The PDK used here is ASAP7 with modified .lib files: the timing, capacitance and power values were changed, while the .lef, .gds and wire RC files are unchanged. All results below are for the modified .lib, and differ from what the original PDK gives.

[src/rtl/serial_sub_ctrl.sv]
// Multi-cycle unsigned subtractor: one 2-bit borrow-chained slice stepped
// LSB pair to MSB pair, finishing with a one-cycle done pulse.
module serial_sub_ctrl #(
    parameter int WIDTH = 8
) (
    input  logic             clk,
    input  logic             rst,
    input  logic             start,
    input  logic [WIDTH-1:0] a,
    input  logic [WIDTH-1:0] b,
    input  logic             borrow_in,
    output logic             busy,
    output logic             done,
    output logic [WIDTH-1:0] diff,
    output logic             borrow_out
);
    localparam int N  = WIDTH / 2;
    localparam int CW = (N > 1) ? $clog2(N) : 1;

    generate
        if (WIDTH < 2 || (WIDTH % 2) != 0) begin : g_bad_width
            $error("serial_sub_ctrl: WIDTH must be even and >= 2");
        end
    endgenerate

    typedef enum logic {IDLE, RUN} state_t;
    state_t state, state_nxt;

    logic [WIDTH-1:0] a_r, b_r, res, res_nxt;
    logic             bor_r;
    logic [CW-1:0]    cnt;
    logic [1:0]       d;
    logic             bout;
    logic             last;
    logic             accept;

    always_comb begin
        state_nxt = state;
        accept    = 1'b0;
        // Operands shift right each step, so the active pair is always [1:0].
        {bout, d} = {1'b0, a_r[1:0]} - {1'b0, b_r[1:0]} - {2'b00, bor_r};
        last      = (cnt == CW'(N - 1));
        res_nxt   = res;
        for (int k = 0; k < N; k++) begin
            if (cnt == CW'(k)) res_nxt[2*k +: 2] = d;
        end
        case (state)
            IDLE: begin
                if (start) begin
                    accept    = 1'b1;
                    state_nxt = RUN;
                end
            end
            RUN: begin
                if (last) state_nxt = IDLE;
            end
            default: state_nxt = IDLE;
        endcase
    end

    assign busy = (state == RUN);

    always_ff @(posedge clk) begin
        if (rst) state <= IDLE;
        else     state <= state_nxt;
    end

    always_ff @(posedge clk) begin
        if (rst) begin
            a_r        <= '0;
            b_r        <= '0;
            bor_r      <= 1'b0;
            cnt        <= '0;
            res        <= '0;
            diff       <= '0;
            borrow_out <= 1'b0;
            done       <= 1'b0;
        end else begin
            done <= 1'b0;
            if (accept) begin
                a_r   <= a;
                b_r   <= b;
                bor_r <= borrow_in;
                cnt   <= '0;
                res   <= '0;
                diff  <= '0;
            end else if (state == RUN) begin
                a_r   <= a_r >> 2;
                b_r   <= b_r >> 2;
                bor_r <= bout;
                res   <= res_nxt;
                cnt   <= cnt + 1'b1;
                if (last) begin
                    diff       <= res_nxt;
                    borrow_out <= bout;
                    done       <= 1'b1;
                end
            end
        end
    end
endmodule

[config.mk]
export PLATFORM = asap7
export DESIGN_NAME = serial_sub_ctrl
export DESIGN_NICKNAME = d
export VERILOG_FILES = /design/src/rtl/serial_sub_ctrl.sv
export SDC_FILE = /design/constraint.sdc
export NUM_CORES = 1
export LEC_CHECK = 0
export BC_NLDM_LIB_FILES = /design/modified/asap7sc7p5t_AO_RVT_FF_nldm_211120.lib /design/modified/asap7sc7p5t_INVBUF_RVT_FF_nldm_220122.lib /design/modified/asap7sc7p5t_OA_RVT_FF_nldm_211120.lib /design/modified/asap7sc7p5t_SIMPLE_RVT_FF_nldm_211120.lib /design/modified/asap7sc7p5t_SEQ_RVT_FF_nldm_220123.lib
export BUFFER_PORTS_ARGS = -buffer_cell BUFx4_ASAP7_75t_R
export CORE_MARGIN = 1
export CORE_UTILIZATION = 55
export CORNER = BC
export CTS_CLUSTER_DIAMETER = 40
export DETAILED_ROUTE_END_ITERATION = 16
export PLACE_DENSITY = 0.81
export SYNTH_ARGS = -nofsm -noshare
export SYNTH_HDL_FRONTEND = slang
export SYNTH_SLANG_ARGS = --single-unit
[constraint.sdc]
# times in ps, capacitances in fF
create_clock -name clk -period 245 [get_ports clk]
set_clock_uncertainty 15 [all_clocks]
set_input_delay 12.25 -clock clk [delete_from_list [all_inputs] [get_ports clk]]
set_output_delay 12.25 -clock clk [all_outputs]
set_load 0.5 [all_outputs]
[asap7_excerpts/config.mk]
# From asap7/config.mk (excerpt)
# The design's config.mk overrides what is set with ?=.
export DONT_USE_CELLS          = *x1p*_ASAP7* *xp*_ASAP7*
export DONT_USE_CELLS          += SDF* ICG*
export PLACE_DENSITY ?= 0.60
export MIN_ROUTING_LAYER       ?= M2
export MIN_CLK_ROUTING_LAYER   ?= M4
export MAX_ROUTING_LAYER       ?= M7
[asap7_excerpts/tech.lef]
# From asap7/lef/asap7_tech_1x_201209.lef (excerpt)
LAYER M1
  TYPE ROUTING ;
  DIRECTION VERTICAL ;
  PITCH 0.036 ;
  WIDTH 0.018 ;
END M1
LAYER M2
  TYPE ROUTING ;
  DIRECTION HORIZONTAL ;
  WIDTH 0.018 ;
  PITCH 0.045 0.036 ;
END M2
LAYER M3
  TYPE ROUTING ;
  DIRECTION VERTICAL ;
  PITCH 0.036 ;
  WIDTH 0.018 ;
END M3
LAYER M4
  TYPE ROUTING ;
  DIRECTION HORIZONTAL ;
  PITCH 0.048 ;
  WIDTH 0.024 ;
END M4
LAYER M5
  TYPE ROUTING ;
  DIRECTION VERTICAL ;
  PITCH 0.048 ;
  WIDTH 0.024 ;
END M5
LAYER M6
  TYPE ROUTING ;
  DIRECTION HORIZONTAL ;
  PITCH 0.064 ;
  WIDTH 0.032 ;
END M6
LAYER M7
  TYPE ROUTING ;
  DIRECTION VERTICAL ;
  PITCH 0.064 ;
  WIDTH 0.032 ;
  TYPE ROUTING ;
  DIRECTION VERTICAL ;
END M7
# From asap7/lef/asap7sc7p5t_28_R_1x_220121a.lef (excerpt)
SITE asap7sc7p5t
  CLASS CORE ;
  SIZE 0.054 BY 0.270 ;
END asap7sc7p5t
[asap7_excerpts/setRC.tcl]
# From asap7/setRC.tcl (excerpt)
# kohm/um and fF/um, for estimates until the routed wires are extracted.
set_layer_rc -layer M2 -resistance 4.62311E-02 -capacitance 1.84542E-01
set_layer_rc -layer M3 -resistance 3.63251E-02 -capacitance 1.53955E-01
set_layer_rc -layer M4 -resistance 2.03083E-02 -capacitance 1.89434E-01
set_layer_rc -layer M5 -resistance 1.93005E-02 -capacitance 1.71593E-01
set_layer_rc -layer M6 -resistance 1.18619E-02 -capacitance 1.76146E-01
set_layer_rc -layer M7 -resistance 1.25311E-02 -capacitance 1.47030E-01
set_wire_rc -signal -resistance 3.23151E-02 -capacitance 1.73323E-01
set_wire_rc -clock -resistance 5.13971E-02 -capacitance 1.44549E-01
[asap7_excerpts/modified/cells.lib]
/* modified .lib (not the original values) */
/* Excerpt of the modified library that the flow read. It holds, for a selection of cell families,
   the type with the most instances after synthesis of run 1. Some cells of the worst setup path
   after layout of run 1 are included. Some of that path's arcs have their delay table, with only
   the index points near the path's slews and loads. Where several tables fit an arc's edges, the
   slowest sets its delay; tables that set no delay on this path are left out. Further tables are
   examples, with their first few index points only. Units and nominal conditions, the same in each
   file, are given once. Other cells, attributes and tables are omitted. */
/* /design/modified/asap7sc7p5t_AO_RVT_FF_nldm_211120.lib (modified) */
library (asap7sc7p5t_AO_RVT_FF_nldm_211120) {
  delay_model : table_lookup;
  capacitive_load_unit (1,ff);
  leakage_power_unit : "1pW";
  time_unit : "1ps";
  voltage_unit : "1V";
  input_threshold_pct_fall : 50;
  input_threshold_pct_rise : 50;
  nom_voltage : 0.77;
  output_threshold_pct_fall : 50;
  output_threshold_pct_rise : 50;
  slew_lower_threshold_pct_fall : 10;
  slew_lower_threshold_pct_rise : 10;
  slew_upper_threshold_pct_fall : 90;
  slew_upper_threshold_pct_rise : 90;
  lu_table_template (delay_template_7x7_x1) {
    variable_1 : input_net_transition;
    variable_2 : total_output_net_capacitance;
  }
  power_lut_template (power_template_7x7_x1) {
    variable_1 : input_transition_time;
    variable_2 : total_output_net_capacitance;
  }
  cell (AOI211x1_ASAP7_75t_R) {
    area : 0.17496;
    leakage_power () {
      value : 38.0437;
    }
    pin (Y) {
      direction : output;
      function : "(!A1 * !B * !C) + (!A2 * !B * !C)";
      max_capacitance : 46.08;
      timing () {
        related_pin : "A1";
        timing_sense : negative_unate;
        timing_type : combinational;
        cell_rise (delay_template_7x7_x1) {
          index_1 ("5, 10");
          index_2 ("0.72, 1.44, 2.88");
          values ( \
            "8.08639, 10.401, 14.9849", \
            "8.96902, 11.2942, 15.8856" \
          );
        }
      }
      internal_power () {
        related_pin : "C";
        when : "(!A1 * !A2 * !B)";
        rise_power (power_template_7x7_x1) {
          index_1 ("5, 10");
          index_2 ("0.72, 1.44");
          values ( \
            "0.288436, 0.293466", \
            "0.282002, 0.285418" \
          );
        }
      }
    }
    pin (A1) {
      direction : input;
      capacitance : 1.19966;
    }
    pin (A2) {
      direction : input;
      capacitance : 1.30607;
    }
    pin (B) {
      direction : input;
      capacitance : 1.27735;
    }
    pin (C) {
      direction : input;
      capacitance : 1.38818;
    }
  }
}
/* /design/modified/asap7sc7p5t_INVBUF_RVT_FF_nldm_220122.lib (modified) */
library (asap7sc7p5t_INVBUF_RVT_FF_nldm_211120) {
  lu_table_template (delay_template_7x7_x1) {
    variable_1 : input_net_transition;
    variable_2 : total_output_net_capacitance;
  }
  cell (BUFx2_ASAP7_75t_R) {
    area : 0.0729;
    leakage_power () {
      value : 113.942;
    }
    pin (Y) {
      direction : output;
      function : "A";
      max_capacitance : 92.16;
      timing () {
        related_pin : "A";
        timing_sense : positive_unate;
        timing_type : combinational;
        cell_rise (delay_template_7x7_x1) {
          index_1 ("5, 10");
          index_2 ("1.44, 2.88");
          values ( \
            "8.08479, 9.54185", \
            "9.05625, 10.5096" \
          );
        }
      }
    }
    pin (A) {
      direction : input;
      capacitance : 0.698221;
    }
  }
  cell (INVx1_ASAP7_75t_R) {
    area : 0.04374;
    leakage_power () {
      value : 26.7453;
    }
    pin (Y) {
      direction : output;
      function : "!A";
      max_capacitance : 46.08;
      timing () {
        related_pin : "A";
        timing_sense : negative_unate;
        timing_type : combinational;
        cell_fall (delay_template_7x7_x1) {
          index_1 ("10, 20, 40");
          index_2 ("1.44, 2.88");
          values ( \
            "6.90494, 9.89164", \
            "8.83937, 12.4922", \
            "11.3245, 16.264" \
          );
        }
      }
    }
    pin (A) {
      direction : input;
      capacitance : 0.704227;
    }
  }
}
/* /design/modified/asap7sc7p5t_OA_RVT_FF_nldm_211120.lib (modified) */
library (asap7sc7p5t_OA_RVT_FF_nldm_211120) {
  lu_table_template (delay_template_7x7_x1) {
    variable_1 : input_net_transition;
    variable_2 : total_output_net_capacitance;
  }
  power_lut_template (power_template_7x7_x1) {
    variable_1 : input_transition_time;
    variable_2 : total_output_net_capacitance;
  }
  cell (OA211x2_ASAP7_75t_R) {
    area : 0.11664;
    leakage_power () {
      value : 85.6986;
    }
    pin (Y) {
      direction : output;
      function : "(A1 * B * C) + (A2 * B * C)";
      max_capacitance : 92.16;
      timing () {
        related_pin : "A1";
        timing_sense : positive_unate;
        timing_type : combinational;
        cell_rise (delay_template_7x7_x1) {
          index_1 ("5, 10, 20");
          index_2 ("1.44, 2.88");
          values ( \
            "14.7128, 16.9051", \
            "15.7918, 17.9113", \
            "17.8692, 20.0401" \
          );
        }
      }
      internal_power () {
        related_pin : "C";
        when : "(!A1 * A2 * B)";
        rise_power (power_template_7x7_x1) {
          index_1 ("5, 10");
          index_2 ("1.44, 2.88, 5.76");
          values ( \
            "0.14996, 0.15388, 0.159914", \
            "0.148569, 0.152357, 0.158443" \
          );
        }
      }
    }
    pin (A1) {
      direction : input;
      capacitance : 0.719751;
    }
    pin (A2) {
      direction : input;
      capacitance : 0.758657;
    }
    pin (B) {
      direction : input;
      capacitance : 0.581233;
    }
    pin (C) {
      direction : input;
      capacitance : 0.594857;
    }
  }
}
/* /design/modified/asap7sc7p5t_SIMPLE_RVT_FF_nldm_211120.lib (modified) */
library (asap7sc7p5t_SIMPLE_RVT_FF_nldm_250407) {
  lu_table_template (delay_template_7x7) {
    variable_1 : input_net_transition;
    variable_2 : total_output_net_capacitance;
  }
  cell (AND2x2_ASAP7_75t_R) {
    area : 0.08748;
    cell_leakage_power : 95.959;
    leakage_power () {
      value : 95.959;
    }
    pin (Y) {
      direction : output;
      function : "(A * B)";
      max_capacitance : 92.16;
    }
    pin (A) {
      direction : input;
      capacitance : 0.497664;
    }
    pin (B) {
      direction : input;
      capacitance : 0.50777;
    }
  }
  cell (AND4x1_ASAP7_75t_R) {
    area : 0.10206;
    pin (Y) {
      direction : output;
      function : "(A * B * C * D)";
      max_capacitance : 46.08;
      timing () {
        related_pin : "C";
        timing_sense : positive_unate;
        timing_type : combinational;
        cell_fall (delay_template_7x7) {
          index_1 ("10, 20");
          index_2 ("0.72, 1.44, 2.88");
          values ( \
            "11.1117, 12.7571, 15.7267", \
            "13.5485, 15.2158, 18.2056" \
          );
        }
      }
    }
    pin (A) {
      direction : input;
      capacitance : 0.578679;
    }
    pin (B) {
      direction : input;
      capacitance : 0.540196;
    }
    pin (C) {
      direction : input;
      capacitance : 0.538658;
    }
    pin (D) {
      direction : input;
      capacitance : 0.554449;
    }
  }
  cell (FAx1_ASAP7_75t_R) {
    area : 0.20412;
    cell_leakage_power : 103.255;
    leakage_power () {
      value : 103.255;
    }
    pin (CON) {
      direction : output;
      function : "(!A * !B) + (!A * !CI) + (!B * !CI)";
      max_capacitance : 46.08;
      timing () {
        related_pin : "B";
        timing_sense : negative_unate;
        timing_type : combinational;
        when : "(!A * CI)";
        cell_rise (delay_template_7x7) {
          index_1 ("10, 20, 40");
          index_2 ("0.72, 1.44");
          values ( \
            "17.4568, 21.6218", \
            "20.6134, 24.7777", \
            "26.2108, 31.1317" \
          );
        }
      }
    }
    pin (SN) {
      direction : output;
      function : "(A * B * !CI) + (A * !B * CI) + (!A * B * CI) + (!A * !B * !CI)";
      max_capacitance : 46.08;
      timing () {
        related_pin : "CI";
        timing_sense : positive_unate;
        timing_type : combinational;
        when : "(!A * B)";
        cell_fall (delay_template_7x7) {
          index_1 ("5, 10, 20, 40");
          index_2 ("1.44, 2.88, 5.76");
          values ( \
            "37.8617, 57.1401, 95.3318", \
            "39.4009, 58.7459, 97.0368", \
            "42.5912, 62.0155, 100.374", \
            "48.797, 68.6315, 107.159" \
          );
        }
      }
    }
    pin (A) {
      direction : input;
      capacitance : 2.12501;
    }
    pin (B) {
      direction : input;
      capacitance : 2.33166;
    }
    pin (CI) {
      direction : input;
      capacitance : 1.71734;
    }
  }
  cell (NAND2x1_ASAP7_75t_R) {
    area : 0.08748;
    cell_leakage_power : 78.1344;
    leakage_power () {
      value : 78.1344;
    }
    pin (Y) {
      direction : output;
      function : "(!A) + (!B)";
      max_capacitance : 46.08;
      timing () {
        related_pin : "A";
        timing_sense : negative_unate;
        timing_type : combinational;
        cell_rise (delay_template_7x7) {
          index_1 ("5, 10");
          index_2 ("0.72, 1.44");
          values ( \
            "9.07328, 11.4159", \
            "10.991, 13.3476" \
          );
        }
      }
    }
    pin (A) {
      direction : input;
      capacitance : 1.18688;
    }
    pin (B) {
      direction : input;
      capacitance : 1.1886;
    }
  }
  cell (NOR3x1_ASAP7_75t_R) {
    area : 0.16038;
    cell_leakage_power : 55.7597;
    leakage_power () {
      value : 55.7597;
    }
    pin (Y) {
      direction : output;
      function : "(!A * !B * !C)";
      max_capacitance : 46.08;
      timing () {
        related_pin : "A";
        timing_sense : negative_unate;
        timing_type : combinational;
        cell_rise (delay_template_7x7) {
          index_1 ("5, 10");
          index_2 ("0.72, 1.44, 2.88");
          values ( \
            "7.59696, 9.93433, 14.4278", \
            "9.13988, 11.5086, 16.0147" \
          );
        }
      }
    }
    pin (A) {
      direction : input;
      capacitance : 1.50699;
    }
    pin (B) {
      direction : input;
      capacitance : 1.46631;
    }
    pin (C) {
      direction : input;
      capacitance : 1.42506;
    }
  }
  cell (OR3x1_ASAP7_75t_R) {
    area : 0.08748;
    cell_leakage_power : 74.2628;
    leakage_power () {
      value : 74.2628;
    }
    pin (Y) {
      direction : output;
      function : "(A) + (B) + (C)";
      max_capacitance : 46.08;
      timing () {
        related_pin : "B";
        timing_sense : positive_unate;
        timing_type : combinational;
        cell_fall (delay_template_7x7) {
          index_1 ("20, 40, 80");
          index_2 ("0.72, 1.44");
          values ( \
            "26.5203, 29.536", \
            "30.6653, 33.7802", \
            "37.1075, 40.3749" \
          );
        }
      }
    }
    pin (A) {
      direction : input;
      capacitance : 0.68638;
    }
    pin (B) {
      direction : input;
      capacitance : 0.643846;
    }
    pin (C) {
      direction : input;
      capacitance : 0.678581;
    }
  }
  cell (XOR2x2_ASAP7_75t_R) {
    area : 0.16038;
    cell_leakage_power : 129.33;
    leakage_power () {
      value : 129.33;
    }
    pin (Y) {
      direction : output;
      function : "(A * !B) + (!A * B)";
      max_capacitance : 92.16;
      timing () {
        related_pin : "A";
        timing_sense : non_unate;
        timing_type : combinational;
        cell_rise (delay_template_7x7) {
          index_1 ("5, 10");
          index_2 ("1.44, 2.88, 5.76");
          values ( \
            "23.4709, 26.0977, 30.5693", \
            "24.9618, 27.5928, 32.0635" \
          );
        }
      }
    }
    pin (A) {
      direction : input;
      capacitance : 1.07549;
    }
    pin (B) {
      direction : input;
      capacitance : 1.16828;
    }
  }
}
/* /design/modified/asap7sc7p5t_SEQ_RVT_FF_nldm_220123.lib (modified) */
library (asap7sc7p5t_SEQ_RVT_FF_nldm_220123) {
  lu_table_template (delay_template_7x7) {
    variable_1 : input_net_transition;
    variable_2 : total_output_net_capacitance;
  }
  power_lut_template (passive_power_template_7x1) {
    variable_1 : input_transition_time;
  }
  cell (DFFHQNx1_ASAP7_75t_R) {
    area : 0.2916;
    leakage_power () {
      value : 150.698;
    }
    pin (QN) {
      direction : output;
      function : "IQN";
      max_capacitance : 46.08;
      timing () {
        related_pin : "CLK";
        timing_sense : non_unate;
        timing_type : rising_edge;
        cell_rise (delay_template_7x7) {
          index_1 ("20, 40");
          index_2 ("1.44, 2.88");
          values ( \
            "32.5678, 36.8699", \
            "35.5002, 39.8008" \
          );
        }
      }
    }
    pin (CLK) {
      direction : input;
      capacitance : 0.683833;
      internal_power () {
        when : "(!D * !QN)";
        fall_power (passive_power_template_7x1) {
          index_1 ("5, 10");
          values ( \
            "0.642345, 0.63716" \
          );
        }
      }
    }
    pin (D) {
      direction : input;
      capacitance : 0.813968;
    }
    ff (IQN,IQNN) {
      clocked_on : "CLK";
      next_state : "!D";
    }
  }
}
# results with the modified .lib
# After elaboration in Yosys (flattened, before gate mapping)
# Cells that the tools add are included.
# op_classes
bitwise	2
magnitude_cmp	0
n_addsub	3
n_eq_ne	3
div	0
n_shift	0
n_reduce_logical	6
mul	0
mux	15
# ops
op	count
8-bit two-way mux	4
2-bit two-way mux	4
1-bit two-way mux	6
2-bit equality test (second input constant)	2
3-bit AND reduction	1
3-bit OR reduction	1
2-bit by 2-bit subtractor with 3-bit output	1
3-bit by 1-bit subtractor with 3-bit output	1
2-bit by 1-bit adder with 2-bit output (second input constant)	1
2-bit by 1-bit equality test with 1-bit output (second input constant)	1
2-bit zero test	1
1-bit NOT	2
1-bit one-hot mux with 2 select lines	1
2-bit AND reduction	1
2-bit nonzero test	1
2-bit OR reduction	1
# totals
wordCells	38
latchBits	0
rom_bits	0
reg_bits	38
memories	0
mem_bits_rw	0
input_bits	20

# Logic depth before layout (Yosys ltp)
# Gate-level depths: netlist of run 1.
# depth
word_depth	4
mapped_depth	6
mapped_depth_nobuf	6

# Least setup slack after synthesis of run 1
# Ideal clock, no wire load.
# synth_path
path_type	reg2reg
start	register b_r[0]
end	register res[1]
required_time_ps	217.8
path_buffers	0
slack_ps	63.2
stages_incl_launch_ff	7
arrival_time_ps	154.7
path_cell_list	DFFHQNx1 INVx1 FAx1 INVx1 FAx1 OR3x1 AND4x1
# synth_via
elab_chain_cells	3
# synth_lines
item	line_no	rtl
start, declared	29	logic [WIDTH-1:0] a_r, b_r, res, res_nxt;
start signal, assigned	89	b_r <= b_r >> 2;
2-bit by 2-bit subtractor with 3-bit output	41	{bout, d} = {1'b0, a_r[1:0]} - {1'b0, b_r[1:0]} - {2'b00, bor_r};
3-bit by 1-bit subtractor with 3-bit output	41	
2-bit two-way mux	45	if (cnt == CW'(k)) res_nxt[2*k +: 2] = d;
end signal, assigned	91	res <= res_nxt;
end, declared	29	
# Every way passes these cells.
# A chain may end at the register's enable or synchronous reset.

# Final worst setup path of run 1
# Same ends and word-level chain as after synthesis.

# Use of the excerpt's cells after synthesis of run 1
# synth_cells_by_type
cell_type	count	area_um2
DFFHQNx1	36	10.498
INVx1	23	1.006
NAND2x1	21	1.837
OA211x2	18	2.100
AOI211x1	13	2.274
BUFx2	11	0.802
AND2x2	9	0.787
OR3x1	7	0.612
AND4x1	4	0.408
FAx1	2	0.408
NOR3x1	1	0.160
XOR2x2	1	0.160
other types (7)	31	3.339
all cells	177	24.392

# Slew, load and delay along the final worst setup path of run 1
# Extracted parasitics: loads include the wires, and delays are computed at the effective capacitance, not at the whole load.
# layout_launch
path_type	reg2reg
launch_clk_at_ps	25.3
# layout_path_arcs
cell_type	pins	edge_in_out	wire_delay_in_ps	in_slew_ps	fanout	load_cap_fF	arc_delay_ps
DFFHQNx1	CLK -> QN	rise -> rise	0.0	22.1	2	1.78	33.8
INVx1	A -> Y	rise -> fall	0.1	15.4	1	2.47	10.2
FAx1	B -> CON	fall -> rise	0.2	13.9	1	1.01	20.3
INVx1	A -> Y	rise -> fall	0.1	30.2	1	1.83	11.2
FAx1	CI -> SN	fall -> fall	0.1	14.3	4	2.51	55.0
OR3x1	B -> Y	fall -> fall	0.1	56.9	1	0.72	33.4
AND4x1	C -> Y	fall -> fall	0.1	11.3	1	0.95	11.9
# layout_capture
arrival_time_ps	202.0
required_time_ps	255.0
slack_ps	53.0

# results with the modified .lib
==> impl_metrics.py, run 1 <==
metrics = {
    "run_status": {
        "status": "completed",
    },
    "route": {
        "drt_iter0_markers": 42,
        "viasPerCell": 6.111,
        "dr_wl_m3_um": 234,
        "wl_m2_um": 157,
        "dr.pass1.iters": 4,
        "wl_m4_um": 36,
        "drc_errors": 0,
        "vias": 1711,
        "ant_nets": 0,
        "wl_per_cell_um": 1.593,
        "wl_um": 446,
    },
    "final_layout": {
        "design_area_sq_um": 30.73,
        "final_nets": 253,
        "final-seq-area_sq_um": 10.50,
        "n_fill_cell": 208,
        "syn2layout_area_growth_pct": 26.00,
        "diodes": 0,
        "multiInputGateArea_sq_um": 11.82,
        "drive_gt1_share_pct": 49.14,
    },
    "sta": {
        "tightest_slew_ps": 72.57,
        "period_needed_ps": 192.0,
        "maxSlewViolCount": 0,
        "finalHoldViolCount": 0,
        "maxSlewHeadroom_pct": 77.32,
        "fmax_mhz": 5208,
        "setup_violations": 0,
        "fin_tns_setup_ps": 0,
        "rsz0062_at_grt": "false",
        "period_share_pct": 78.37,
    },
    "die": {
        "core_sq_um": 42.69,
        "start_util_pct": 57.14,
        "ios": 31,
        "dieArea_sq_um": 74.98,
        "die_h_um": 8.659,
        "std_cell_rows": 24,
        "die_w_um": 8.659,
    },
    "synthesis": {
        "syn_area_sq_um": 24.39,
        "async_flop_share_pct": 0,
        "yosysSeqAreaShare_pct": 43.04,
        "synth_area_leaders": "DFFHQNx1 43%, AOI211x1 9.3%, OA211x2 8.6%",
        "synth_seq_cells": 36,
        "yosysWarnings": 1,
        "synth-simple-area-share_pct": 16.68,
        "synth_area_per_cell_sq_um": 0.1378,
        "synth_common_cells": "36 x DFFHQNx1, 23 x INVx1, 21 x NAND2x1",
        "ys_types": 19,
        "syn_nets": 199,
        "synth_top_area_share_pct": 43.04,
        "yosys.area.top_type": "DFFHQNx1",
        "synth_xor_area_share_pct": 0.6575,
        "ys.flop_type": "DFFHQNx1",
        "syn_inst": 177,
        "synth_comb_area_leader": "compound AO/OA/AOI/OAI gates",
        "synth_most_common_cell": "DFFHQNx1",
        "synth-compound-area-share_pct": 29.47,
        "synthAdderAreaFrac_pct": 1.674,
    },
    "power": {
        "power.density_nw_per_um2": 14170,
        "p_leak_nw": 18.49,
        "ir_drop_mv": 3.475,
    },
    "global_routing": {
        "grt_usage_pct": 7.889,
        "overflow": 0,
        "grt_pass1_wl_um": 769,
        "grt_pass1_vias": 1728,
        "grt_max_degree": 31,
    },
    "placement": {
        "placed_area_sq_um": 28.14,
        "io_buffers": 30,
        "gp_congestion": 0.4838,
        "dpl.hpwl_um": 297.8,
    },
    "worst_setup_path": {
        "critPathCaptureType": "flip-flop",
        "worstPathCellList": "INVx1, FAx1, INVx1, FAx1, OR3x1, AND4x1",
        "crit_type": "reg -> reg",
        "worstPathRequired_ps": 255,
        "critPathTopFamily": "adder cells",
        "arrival_ps": 202,
        "cp-start-kind": "flip-flop",
        "cpMaxStageDelayCell": "FAx1",
        "path_max_fanout": 4,
        "worst-path-buf-inv": 2,
        "max_stage_delay_ps": 55,
    },
    "clock_network": {
        "htree_levels": 2,
        "ctsRootBufferMaster": "BUFx2",
        "insertion_delay_ps": 27,
        "clkSinkCount": 36,
        "cts_buffers": 5,
        "path_clk_slew_ps": 23,
        "cts_buffer_depth": 2,
        "cts_tree": "built",
    },
    "flow_run": {
        "maxCapViolations": 0,
    },
    "worst_hold_path": {
        "hp-class": "in -> reg",
    },
}
-- layer usage --
layer	global-route usage, %	part of all wire (%)	vias up
M1	-	-	704
M2	15.84	35	891
M3	16.35	52	93
M4	2.885	8.1	23
M5	3.136	4.0	0
M6	0	0	0
M7	0	0	-
-- per-stage QoR --
stage          setup slack [ps]  util, %  hold WS [ps]  cells  total power [W]
2_1_floorplan             63.17        -         5.283    177        0.0002813
3_3_place_gp              56.19    65.92         14.71    245        0.0002950
3_5_place_dp              51.07    65.92         15.32    245        0.0002969
4_1_cts                   51.91    71.65       0.06892    278        0.0004354
5_1_grt                   45.50    71.99        0.9463    280        0.0004458
6_report                  52.99    71.99         1.197    280        0.0004354
-- area by class of cell --
class,instances,area share (%)
well taps,48,4.554
clock buffers,5,1.186
inverters,23,3.273
flip-flops and latches,36,34.16
repair buffers,61,17.50
multi-input cells,104,38.47
clock inverters,3,0.8539
-- power by group --
group	total, W	leakage [nW]	internal, W	switching (W)
registers	0.000217	5.86	0.000205	0.0000122
clock network	0.000136	0.445	0.0000345	0.000101
logic	0.0000824	12.2	0.0000376	0.0000448
-- worst register-to-register path, stage by stage, from the launching register on --
cell,delay [ps]
DFFHQNx1,34
INVx1,10
FAx1,21
INVx1,11
FAx1,55
OR3x1,33
AND4x1,12
-- layout by cell type, fill, tap and decap left out --
master	instances
BUFx3	4
DFFHQNx1	36
INVx1	23
XOR2x2	1
OA21x2	15
BUFx2	32
INVx4	1
INVx3	1
OA211x2	18
AND4x1	4
OA31x2	2
AO21x1	3
NAND2x1	21
AOI211x1	13
NOR3x1	1
AND3x1	2
OR3x1	7
NOR2x1	1
BUFx4	30
AOI21x1	5
AND2x2	9
FAx1	2
INVx5	1
-- worst paths after layout --
check / cells past startpoint / endpoint / slack, ps / startpoint
max: 6 / res[1]$_SDFFE_PP0P_ / 53 / b_r[0]$_SDFFE_PP0P_
min: 4 / busy$_SDFF_PP0_ / 1 / rst
max reg2reg: 6 / res[1]$_SDFFE_PP0P_ / 53 / b_r[0]$_SDFFE_PP0P_
min reg2reg: 1 / diff[2]$_SDFFE_PP0P_ / 15 / diff[2]$_SDFFE_PP0P_
-- timing repair --
action,4_1_cts,5_1_grt
setup buffers,0,0
resized for setup,0,0
endpoints found under the hold margin,17,2
hold buffers,25,2
-- sequential cells by signal, summed over array words and instances (netlist names) --
name,flops
a_r,8
b_r,8
diff,8
res,6
cnt,2
bor_r,1
borrow_out,1
busy,1
done,1
-- logic make-up (layout without fill, tap and decap cells) --
group | after synthesis | in the layout
AND/OR/NAND/NOR | 45 | 45
flip-flops | 36 | 36
adder cells (fa/ha/maj) | 2 | 2
buffers and inverters | 37 | 92
XOR/XNOR | 1 | 1
AO/OA/AOI/OAI | 56 | 56
No activity file was read; power rests on OpenSTA's default activity.
==> run 2: changes to the inputs <==
- clock period: 245 -> 200 ps (I/O delays scaled with it)
# results with the modified .lib
==> run 2 against run 1 <==
Compared with the run above: worst hold slack lost 0.31 ps; cell area rose by 1.8%; sequential power is 23% higher; critical path type unchanged; count of clock-buffer cells in the layout unchanged; non-clock buffer count increased by 7; clock power increased by 21%; critical endpoint unchanged; die area unchanged.
==> impl_metrics.py, run 2 (synthesis results as in run 1) <==
metrics = {
    "worst_setup_path": {
        "arrival_ps": 203,
        "worstPathRequired_ps": 211,
        "path_max_fanout": 4,
        "rr_worst_depth": 6,
        "cp-start-kind": "flip-flop",
        "r2r_slack_ps": 8,
        "crit_type": "reg -> reg",
        "critPathCaptureType": "flip-flop",
    },
    "placement": {
        "gp_congestion": 0.4857,
        "place_ws_ps": 7.155,
        "placed_area_sq_um": 28.40,
        "place_inst": 248,
        "io_buffers": 30,
        "dpl.hpwl_um": 304.6,
    },
    "sta": {
        "maxSlewHeadroom_pct": 80.52,
        "tightest_slew_ps": 62.35,
        "maxSlewViolCount": 0,
        "finalHoldViolCount": 0,
        "layout_setup_ws_ps": 8.180,
        "period_share_pct": 95.91,
        "fin_tns_setup_ps": 0,
        "rsz0062_at_grt": "false",
        "fmax_mhz": 5213,
        "setup_violations": 0,
        "period_needed_ps": 191.8,
    },
    "route": {
        "dr.pass1.iters": 3,
        "viasPerCell": 5.962,
        "ant_nets": 0,
        "drt_iter0_markers": 23,
        "wl_per_cell_um": 1.519,
        "vias": 1711,
        "drc_errors": 0,
        "wl_um": 436,
    },
    "final_layout": {
        "final_nets": 260,
        "design_area_sq_um": 31.29,
        "largestRegisters": "a_r: 8 flops, b_r: 8 flops, diff: 8 flops",
        "syn2layout_area_growth_pct": 28.27,
        "mostFrequentLayoutCells": "36 x DFFHQNx1, 36 x BUFx2, 30 x BUFx4",
        "fin_cells": 287,
        "diodes": 0,
        "drive_gt1_share_pct": 50.63,
    },
    "die": {
        "start_util_pct": 57.14,
        "die_h_um": 8.659,
        "die_w_um": 8.659,
        "dieArea_sq_um": 74.98,
        "core_sq_um": 42.69,
        "std_cell_rows": 24,
        "ios": 31,
    },
    "global_routing": {
        "grt_max_degree": 31,
        "grt_usage_pct": 7.817,
        "grt_pass1_vias": 1784,
        "grt_pass1_wl_um": 751,
        "overflow": 0,
    },
    "clock_network": {
        "ctsRootBufferMaster": "BUFx2",
        "path_clk_slew_ps": 21,
        "htree_levels": 2,
        "cts_buffers": 5,
        "cts_buffer_depth": 2,
        "clkSinkCount": 36,
        "cts_setup_buffers": 0,
        "insertion_delay_ps": 26,
        "cts_resized": 0,
        "cts_tree": "built",
    },
    "power": {
        "p_leak_nw": 19.11,
        "ir_drop_mv": 3.225,
        "power.density_nw_per_um2": 17200,
    },
    "worst_hold_path": {
        "whs_path_depth": 5,
        "hp-class": "in -> reg",
    },
    "flow_run": {
        "maxCapViolations": 0,
    },
    "run_status": {
        "status": "completed",
    },
}
-- run 2: cell count changes in the layout (fill, tap and decap cells not counted) --
cell and change:
BUFx2 +4, BUFx3 +3, INVx2 +1, INVx3 -1
INVx4 -1, INVx5 +1
-- run 2: routing by layer --
layer / wire length [um] / global-route usage (%)
M7: 0 / 0
M6: 0 / 0
M5: 20 / 3.478
M4: 27 / 3.103
M3: 233 / 16.81
M2: 154 / 14.46
-- run 2: final cells by class --
class / instances / area (sq um)
Multi-Input combinational cell: 104 / 11.82
Fill cell: 203 / 11.40
Inverter: 23 / 1.006
Tap cell: 48 / 1.400
Timing Repair Buffer: 68 / 5.934
Sequential cell: 36 / 10.50
Clock buffer: 5 / 0.3645
Clock inverter: 3 / 0.2624
-- run 2: per-stage QoR --
| step | total power (W) | utilization (%) | hold slack (ps) |
|---|---|---|---|
| 6_report | 0.0005381 | 73.29 | 0.8822 |
| 3_5_place_dp | 0.0003673 | 66.53 | 13.91 |
| 3_3_place_gp | 0.0003654 | 66.53 | 13.62 |
| 2_1_floorplan | 0.0003446 | - | 3.033 |
| 5_1_grt | 0.0005522 | 73.29 | 0.05573 |
| 4_1_cts | 0.0005384 | 73.29 | 0.1015 |
-- run 2: final timing paths --
path / to / from
min: a_r[5]$_SDFFE_PP0P_ / a[5]
max: res[1]$_SDFFE_PP0P_ / b_r[0]$_SDFFE_PP0P_
max reg2reg: res[1]$_SDFFE_PP0P_ / b_r[0]$_SDFFE_PP0P_
min reg2reg: diff[3]$_SDFFE_PP0P_ / diff[3]$_SDFFE_PP0P_
-- run 2: what timing repair did --
action | in CTS | in global routing
setup endpoints to repair | 0 | 0
hold endpoints to repair | 18 | 0
hold buffers | 31 | 0
-- run 2: worst max-delay path, stage by stage, from the launching register on --
cell and delay [ps]:
DFFHQNx1 34, INVx1 10, FAx1 19, INVx1 11
FAx1 56, OR3x1 34, AND4x1 12
-- run 2: power by group --
| group | internal [W] | switching [W] |
|---|---|---|
| combinational | 0.0000504 | 0.0000567 |
| sequential | 0.000251 | 0.0000142 |
| clock | 0.0000421 | 0.000123 |
